==> config.mk <==
export PLATFORM = ihp-sg13g2
export DESIGN_NAME = ram_cmd_arbiter
export DESIGN_NICKNAME = d
export VERILOG_FILES = /design/src/rtl/ram_ctrl_pkg.sv /design/src/rtl/ram_cmd_arbiter_rr_arbiter2.sv /design/src/rtl/ram_cmd_arbiter.sv
export SDC_FILE = /design/constraint.sdc
export NUM_CORES = 1
export LEC_CHECK = 0
export BUFFER_PORTS_ARGS = -buffer_cell sg13g2_buf_4
export CAP_MARGIN = 10
export CORE_ASPECT_RATIO = 0.9
export CORE_MARGIN = 20
export CORE_UTILIZATION = 28
export CTS_BUF_LIST = sg13g2_buf_8 sg13g2_buf_16
export DETAILED_ROUTE_END_ITERATION = 8
export GPL_ROUTABILITY_DRIVEN = 0
export HOLD_SLACK_MARGIN = 0.08
export MAX_ROUTING_LAYER = Metal4
export PLACE_DENSITY = 0.53
export REMOVE_ABC_BUFFERS = 1
export SLEW_MARGIN = 25
export SYNTH_ARGS = -nofsm -noshare
export SYNTH_HDL_FRONTEND = slang
export SYNTH_SLANG_ARGS = --single-unit
==> constraint.sdc <==
create_clock -name clk -period 1.9 [get_ports clk]
set_clock_uncertainty 0.2 [all_clocks]
set_input_delay 0.57 -clock clk [delete_from_list [all_inputs] [get_ports clk]]
set_output_delay 0.57 -clock clk [all_outputs]
set_load 0.01 [all_outputs]
==> src/rtl/ram_ctrl_pkg.sv <==
// Shared types and widths for the RAM command arbiter: command codes and FSM states.
package ram_ctrl_pkg;

    localparam int CMD_W  = 2;
    localparam int DATA_W = 8;

    typedef enum logic [CMD_W-1:0] {
        WR_ADDR = 2'b00,
        WR_DATA = 2'b01,
        RD_ADDR = 2'b10,
        RD_DATA = 2'b11
    } ram_cmd_e;

    typedef enum logic [2:0] {
        IDLE    = 3'd0,
        ADDR    = 3'd1,
        DATA    = 3'd2,
        WAIT_RD = 3'd3,
        DONE    = 3'd4
    } state_e;

endpackage

==> src/rtl/ram_cmd_arbiter_rr_arbiter2.sv <==
// Two-way round-robin picker: one-hot pick from req plus the last winner.
module rr_arbiter2 (
    input  logic       clk,
    input  logic       rst_n,
    input  logic [1:0] req,
    input  logic       upd,
    output logic [1:0] pick
);

    logic last_grant;

    always_comb begin
        pick = req;
        if (req == 2'b11) begin
            pick = last_grant ? 2'b01 : 2'b10;
        end
    end

    // Starts at 1 so requester 0 wins the first contention after reset.
    always_ff @(posedge clk or negedge rst_n) begin
        if (!rst_n) begin
            last_grant <= 1'b1;
        end else if (upd && (pick != 2'b00)) begin
            last_grant <= pick[1];
        end
    end

endmodule

==> src/rtl/ram_cmd_arbiter.sv <==
// Arbitrates two word-level requesters onto the RAM's two-phase 10-bit command port
// and returns read data (or a timeout error) to the owner.
module ram_cmd_arbiter
    import ram_ctrl_pkg::*;
#(
    parameter int ADDR_SIZE = 8,
    parameter int TIMEOUT   = 4
) (
    input  logic                    clk,
    input  logic                    rst_n,
    input  logic                    req0,
    input  logic                    we0,
    input  logic [ADDR_SIZE-1:0]    addr0,
    input  logic [DATA_W-1:0]       wdata0,
    input  logic                    req1,
    input  logic                    we1,
    input  logic [ADDR_SIZE-1:0]    addr1,
    input  logic [DATA_W-1:0]       wdata1,
    output logic                    gnt0,
    output logic                    gnt1,
    output logic                    done0,
    output logic                    done1,
    output logic [DATA_W-1:0]       rdata,
    output logic                    err,
    output logic                    busy,
    output logic [CMD_W+DATA_W-1:0] ram_din,
    output logic                    ram_rx_valid,
    input  logic [DATA_W-1:0]       ram_dout,
    input  logic                    ram_tx_valid
);

    state_e                 state;
    logic                   owner_q;
    logic                   we_q;
    logic [ADDR_SIZE-1:0]   addr_q;
    logic [DATA_W-1:0]      wdata_q;
    logic [3:0]             cnt;

    logic [1:0]             pick;
    logic                   grant_en;
    logic                   sel_we;
    logic [ADDR_SIZE-1:0]   sel_addr;
    logic [DATA_W-1:0]      sel_wdata;

    assign grant_en  = (state == IDLE) && (req0 || req1);
    assign sel_we    = pick[1] ? we1    : we0;
    assign sel_addr  = pick[1] ? addr1  : addr0;
    assign sel_wdata = pick[1] ? wdata1 : wdata0;

    rr_arbiter2 u_rr (
        .clk   (clk),
        .rst_n (rst_n),
        .req   ({req1, req0}),
        .upd   (grant_en),
        .pick  (pick)
    );

    // Outputs are loaded with the values of the state being entered, so the
    // address phase appears on the same edge that issues the grant.
    always_ff @(posedge clk or negedge rst_n) begin
        if (!rst_n) begin
            state        <= IDLE;
            owner_q      <= 1'b0;
            we_q         <= 1'b0;
            addr_q       <= '0;
            wdata_q      <= '0;
            cnt          <= '0;
            gnt0         <= 1'b0;
            gnt1         <= 1'b0;
            done0        <= 1'b0;
            done1        <= 1'b0;
            rdata        <= '0;
            err          <= 1'b0;
            busy         <= 1'b0;
            ram_din      <= '0;
            ram_rx_valid <= 1'b0;
        end else begin
            case (state)
                IDLE: begin
                    if (grant_en) begin
                        owner_q      <= pick[1];
                        we_q         <= sel_we;
                        addr_q       <= sel_addr;
                        wdata_q      <= sel_wdata;
                        gnt0         <= pick[0];
                        gnt1         <= pick[1];
                        busy         <= 1'b1;
                        ram_rx_valid <= 1'b1;
                        ram_din      <= {(sel_we ? WR_ADDR : RD_ADDR), sel_addr};
                        state        <= ADDR;
                    end
                end
                ADDR: begin
                    ram_din <= we_q ? {WR_DATA, wdata_q} : {RD_DATA, 8'h00};
                    state   <= DATA;
                end
                DATA: begin
                    ram_rx_valid <= 1'b0;
                    ram_din      <= '0;
                    cnt          <= '0;
                    if (we_q) begin
                        done0 <= ~owner_q;
                        done1 <= owner_q;
                        err   <= 1'b0;
                        state <= DONE;
                    end else begin
                        state <= WAIT_RD;
                    end
                end
                WAIT_RD: begin
                    if (ram_tx_valid) begin
                        rdata <= ram_dout;
                        err   <= 1'b0;
                        done0 <= ~owner_q;
                        done1 <= owner_q;
                        state <= DONE;
                    end else if (cnt == 4'(TIMEOUT - 1)) begin
                        rdata <= 8'h00;
                        err   <= 1'b1;
                        done0 <= ~owner_q;
                        done1 <= owner_q;
                        state <= DONE;
                    end else begin
                        cnt <= cnt + 4'd1;
                    end
                end
                DONE: begin
                    gnt0  <= 1'b0;
                    gnt1  <= 1'b0;
                    done0 <= 1'b0;
                    done1 <= 1'b0;
                    err   <= 1'b0;
                    busy  <= 1'b0;
                    state <= IDLE;
                end
                default: begin
                    state <= IDLE;
                end
            endcase
        end
    end

    logic unused_addr_q;
    assign unused_addr_q = ^addr_q;

endmodule

==> results of run 1 <==
-- cell families (layout without fill, tap and decap cells) --
| logic type | after synthesis | in the layout |
|---|---|---|
| muxes | 4 | 4 |
| and+or+nand+nor | 68 | 68 |
| AOI/OAI and AO/OA | 76 | 76 |
| DFF | 43 | 43 |
| buffers and inverters | 23 | 116 |
-- worst max-delay path by stage --
stage | start | to | slack [ns] | cells after the start
global route | state[0] | wdata_q[6] | 0.36 | 6
floorplan | req0 | we_q | 0.42 | 3
CTS | req1 | ram_din[4] | 0.48 | 5
global placement | req0 | wdata_q[5] | 0.31 | 6
detailed placement | req1 | ram_din[5] | 0.29 | 5
finish | req0 | wdata_q[5] | 0.48 | 6
-- worst register-to-register path: cells and delay by family, from the launching register on --
family | cells | stage delay [ns]
buffers and inverters | 2 | 0.36
and+or+nand+nor | 3 | 0.40
DFF | 1 | 0.24
AOI/OAI and AO/OA | 1 | 0.11
-- area by class of cell --
class / instances / area (sq um) / area share
repair buffers: 90 / 1180 / 0.233
inverters: 12 / 65.3 / 0.0129
multi-input cells: 148 / 1460 / 0.289
flip-flops and latches: 43 / 2110 / 0.417
clock buffers: 9 / 212 / 0.0421
clock inverters: 5 / 27.2 / 0.00539
-- registers in the layout (all words and copies together), names as in the netlist, 3 cells and up --
| signal | cells |
|---|---|
| ram_din | 10 |
| rdata | 8 |
| wdata_q | 8 |
| cnt | 4 |
| state | 3 |
-- per-stage QoR --
step                      cells  power [mW]
after floorplan             203        2.53
after global placement      293        3.11
after detailed placement    293        3.11
after CTS                   307        3.71
after global routing        307        3.88
final                       307        3.66
-- routing by layer --
metal | global-route usage | up-vias | routed length, um
Metal4 | 0 | 0 | 17
Metal3 | 0.0924 | 8 | 4420
Metal2 | 0.106 | 809 | 4140
Metal1 | - | 968 | -
Metal5 | - | - | 0
-- synth_stat cells, drive strengths merged --
library cell / number / area [sq um]
or4: 1 / 14.5
nand2: 27 / 203
and2: 5 / 45.4
a21o: 5 / 63.5
inv: 12 / 65.3
or3: 2 / 25.4
buf: 11 / 178
mux2: 4 / 72.6
o21ai: 33 / 299
nand3b: 1 / 12.7
nor2: 7 / 50.8
nor3: 2 / 32.7
or2: 1 / 9.07
a22oi: 21 / 228
nand3: 1 / 9.07
a21oi: 17 / 160
nor4: 1 / 10.9
nand2b: 5 / 45.4
dfrbpq: 43 / 2110
and3: 10 / 127
nor2b: 5 / 49.0
-- report_power, final --
part	internal (mW)	switching, mW	total [mW]
Sequential	1.80	0.177	1.97
Combinational	0.559	0.549	1.11
Clock	0.355	0.227	0.583
==> metrics.md, run 1 <==
| Metric | Value |
|---|---|
| Util after Layout | 0.389 |
| Area Growth Syn to Fin | 32.5% |
| Number of antenna violations at the first check in global routing | 0 |
| Core Area | 13,000 sq um |
| Number of fillers in the final layout | 852 |
| Overall fraction of global-route tracks in use | 0.0688 |
| Number of cells on the worst reg-to-reg path | 6 |
| Clock transition at the register clock pins on the worst setup and hold paths after CTS | 0.03 ns |
| Category of cells accounting for the largest share of critical-path delay | simple AND/OR/NAND/NOR gates |
| Placement-stage worst setup slack | 0.289 ns |
| Setup TNS | 0 ns |
| Detail Route Antenna Nets | 0 |
| Leakage | 522 nW |
| Post-layout net count | 351 |
| WL final | about 8600 um |
| Mean area per synthesized cell | ~18 sq um |
| Num Clock Sinks | 43 |
| Worst hold path class | reg2reg |
| Period utilization | 0.750 |
| DR pass1 iterations | 4 |
| Hold slack | 0.0803 ns |
| Total non-filler cell area in the finished layout | around 5000 sq um |
| Post-synthesis instance area | around 3800 sq um |
| CP max-delay cell | sg13g2_buf_1 |
| Endpoint, Worst Hold | wdata_q[2] |
| Xor/xnor share of the synthesized area | 0 |
| Top achievable clock speed | 0.702 GHz |
| CTS root buffer | sg13g2_buf_8 |
| Number of max-slew violations in the final report | 0 |
| Level count of the clock H-tree | 3 |
| Average wire length per cell after detail routing | around 28 um |
| Total via count in the routed design | 1,785 |
| Result of the run | finished clean |
| Commonest cells after routing, fill and taps aside | sg13g2_buf_4, sg13g2_dfrbpq_1, sg13g2_o21ai_1 |
| # Taps | 0 |
| Setup bufs post-CTS | 0 |
| Number of gates resized after CTS | 0 |
| Power density normalized to cell area | 726 nW/um^2 |
| Via count of the first global-routing pass | ~2,000 |
| Sum of overflow across all layers after global routing | 0 |
| Least-Margin Pin Slew | 0.318 ns |
| Setup violators final | 0 |
| I/O pins | 72 |
| Hold buffer count at CTS | 0 |
| Element type at the critical path start | input pin |
| Largest voltage drop on the vdd net | 13,100 uV |
| Final routed DRC violation total | 0 |
| Clock buffer count from CTS | 9 |
| Kind of end point of the critical path | flop |
| 1st-iter DRT viols | 59 |
| Sequential element share of the synthesized area | 0.553 |
| Cells along the critical path | buf_4 -> nand2b_1 -> and3_1 -> buf_1 -> a22oi_1 -> nand2_1 |
| Count of buffering cells on the critical path with inverters included | 2 |
| Synthesis-stage register bit count | 43 |
| Destination of the worst register-to-register timing path | wdata_q[5] |
| Critical path class | in2reg |
| Pin count of the biggest net entering global routing | 9 |
| Hold Path Origin | wdata_q[2] |
| Placed instance area | 4810 sq um |
| Min setup slack post-route | 0.475 ns |
| Beginning of the worst register-to-register path | state[0] |
| Depth of the worst hold-timing path | 2 |
| Effective utilization at floorplan | 0.294 |
| Worst Path Max Fanout | 8 |
| Most common cell after layout, fill and taps aside | sg13g2_buf_4 |
| Tmin final | 1.42 ns |
| Count of cell types in the netlist | 27 |
| Row count | 28 |
| Simple-gate share of the synthesized area | 0.167 |
| Detailed-placement wirelength estimate | 6880 um |
| Layout cell share with drive strength beyond 1 | 0.293 |
| Global-route wire length before repair | 13,200 um |
| Worst max-slew margin expressed relative to the limit | 0.873 |
| Max-fanout violation count | 0 |
| Die extent in x | 163 um |
| Number of buffers inserted by port buffering | ~70 |
| Largest family of logic cells by synthesized area | compound AO/OA/AOI/OAI gates |
| Unrepaired setup endpoints after global routing | false |
| Area of the die | 24,500 sq um |
| Delay of the slowest critical-path stage | between 0.15 and 0.2 ns |
| Multiplexer fraction of the synthesized cell area | 0.0191 |
| Compound-gate portion of the synthesized area | 0.197 |
| Required time reported for the critical path endpoint | roughly 1.8 ns |
| Worst-skew pair later-pin latency | 0.17 ns |
| TritonCTS clock tree | done |
| Chip height | 151 um |
| Final number of hold-violating endpoints | 0 |
| Maximum count of clock buffers along a single path | 2 |
| Diodes inserted | 0 |
| Gate count after technology mapping | between 200 and 250 |
| Vias per inst | 5.81 |
| Flop2flop setup slack | 0.49 ns |
| Maximum Capacitance Violations | 0 |
| Arr. time, crit path | 1.28 ns |
| Number of warnings issued by yosys | 1 |
(Power assumes the default switching activity.)
==> run 2, diff against run 1 <==
clock period = 1.4 ns   (was 1.9 ns; I/O delays follow)
==> run 2 against run 1 <==
  * Flip-flop and latch count is the same
  * Combinational power grew 42%
  * Non-clock buffer count grew 9
  * Clock power grew 38%
  * Largest power group unchanged
  * Register-to-register slack lost 0.36 ns
  * Sequential power grew 36%
  * Setup slack lost 0.34 ns
==> metrics.md, run 2 (synthesis results as in run 1) <==
| Metric | Value |
|---|---|
| Number of buffers inserted by port buffering | 71 |
| Min setup slack post-route | roughly 0.13 ns |
| Average wire length per cell after detail routing | roughly 28 um |
| Area taken by multi-input logic gates | 1460 sq um |
| Critical path class | reg2reg |
| Maximum count of clock buffers along a single path | 2 |
| Registers with the highest flip-flop counts | ram_din (10), rdata (8), wdata_q (8) |
| Beginning of the worst register-to-register path | state[0] |
| Commonest cells after routing, fill and taps aside | sg13g2_buf_4, sg13g2_dfrbpq_1, sg13g2_o21ai_1 |
| Flop2flop setup slack | between 0.1 and 0.15 ns |
| Sequential cell area in the final layout | 2110 sq um |
| Max-fanout violation count | 0 |
| Element type at the critical path start | flop |
| Number of flip-flops under the largest register name | 10 |
| Post-layout net count | 360 |
| Clock transition at the register clock pins on the worst setup and hold paths after CTS | 0.03 ns |
| Hold Path Origin | wdata_q[3] |
| Via count of the first global-routing pass | 2,048 |
| Kind of end point of the critical path | flop |
| # Taps | 0 |
| Number of gates resized after CTS | 0 |
| Chip height | 151 um |
| Final routed DRC violation total | 0 |
| Setup bufs post-CTS | 0 |
| Placement-stage worst setup slack | 0.0246 ns |
| Non-filler instance count after layout | 316 |
| Arr. time, crit path | between 1 and 1.5 ns |
| Setup TNS | 0 ns |
| Unrepaired setup endpoints after global routing | false |
| Pin count of the biggest net entering global routing | 9 |
| Sum of routed wire segments on Metal2 | around 4100 um |
| Detailed-placement wirelength estimate | 7060 um |
| Total via count in the routed design | ~1,800 |
| Power density normalized to cell area | 978 nW/um^2 |
| Effective utilization at floorplan | 0.294 |
| Required time reported for the critical path endpoint | 1.25 ns |
| Diodes inserted | 0 |
| Endpoint, Worst Hold | wdata_q[3] |
| Worst-skew pair later-pin latency | 0.17 ns |
| TritonCTS clock tree | done |
| Biggest register | ram_din |
| Final number of hold-violating endpoints | 0 |
| Area Growth Syn to Fin | 35.8% |
| Number of max-slew violations in the final report | 0 |
| Depth of the worst hold-timing path | 2 |
| Util after Layout | 0.399 |
| Clock buffer count from CTS | 9 |
| Metal3 routed WL | 4480 um |
| Layout cell share with drive strength beyond 1 | 0.310 |
| Worst Path Max Fanout | 7 |
| Largest voltage drop on the vdd net | 8960 uV |
| Vias per inst | ~5.7 |
| Total length of routed Metal4 wires | 79 um |
| Global-route wire length before repair | between 10,000 and 15,000 um |
| Detail Route Antenna Nets | 0 |
| 1st-iter DRT viols | 95 |
| Sum of overflow across all layers after global routing | 0 |
| Setup violators final | 0 |
| Overall fraction of global-route tracks in use | 0.0690 |
| Worst max-slew margin expressed relative to the limit | 0.926 |
| Tmin final | between 1 and 1.5 ns |
| Number of antenna violations at the first check in global routing | 0 |
| Hold buffer count at CTS | 0 |
| Worst hold path class | reg2reg |
| WL final | between 8000 and 9000 um |
| Number of fillers in the final layout | 822 |
| Most common cell after layout, fill and taps aside | sg13g2_buf_4 |
| CTS root buffer | sg13g2_buf_8 |
| Cell count after placement | 302 |
| Num Clock Sinks | 43 |
| Core Area | ~13,000 sq um |
| Power consumption | 5.06 mW |
| Maximum Capacitance Violations | 0 |
| Number of cells on the worst reg-to-reg path | 4 |
| Area of the die | 24,500 sq um |
| Die extent in x | 163 um |
| Least-Margin Pin Slew | 0.185 ns |
| Destination of the worst register-to-register timing path | done1 |
| Row count | 28 |
| Leakage | 521 nW |
| Result of the run | finished clean |
| I/O pins | 72 |
| Level count of the clock H-tree | 3 |
| DR pass1 iterations | 4 |
| Top achievable clock speed | between 0.7 and 0.8 GHz |
| Period utilization | 0.906 |
-- run 2: worst max path at each step --
stage	startpoint	to	slack, ns	cells past startpoint
after floorplan	req0	we_q	0.07	3
after global placement	req0	we_q	0.03	5
after detailed placement	req0	ram_din[7]	0.02	6
after CTS	state[1]	wdata_q[4]	0.12	6
after global routing	state[1]	ram_din[3]	0.04	6
final	state[0]	done1	0.13	4
-- run 2: power by group --
| part | total (mW) | internal, mW | switching, mW |
|---|---|---|---|
| registers | 2.68 | 2.44 | 0.240 |
| logic | 1.58 | 0.820 | 0.758 |
| clock network | 0.804 | 0.483 | 0.320 |
| total | 5.06 | 3.74 | 1.32 |
-- run 2: layer usage --
layer,up-vias,share of wire,track usage
Metal1,993,-,-
Metal2,798,0.48,0.108
Metal3,11,0.51,0.0916
Metal4,0,0.0091,0
Metal5,-,0,-
-- run 2: through the flow --
step	hold slack (ns)	instance area [sq um]
finish	0.0792	5170
global route	0.0997	5170
CTS	0.0833	5170
detailed placement	0.0752	4930
global placement	0.0732	4930
floorplan	0.0610	3630
-- run 2: final cells by class --
cell class / instances / area share
clock buffers: 9 / 0.0411
multi-input cells: 148 / 0.282
repair buffers: 99 / 0.252
clock inverters: 5 / 0.00526
inverters: 12 / 0.0126
flip-flops and latches: 43 / 0.407
-- run 2: worst max-delay path: stages, from the launching register on --
cell and delay [ns]:
sg13g2_dfrbpq_1 0.27, sg13g2_buf_1 0.18, sg13g2_o21ai_1 0.12, sg13g2_a22oi_1 0.18
sg13g2_mux2_1 0.20
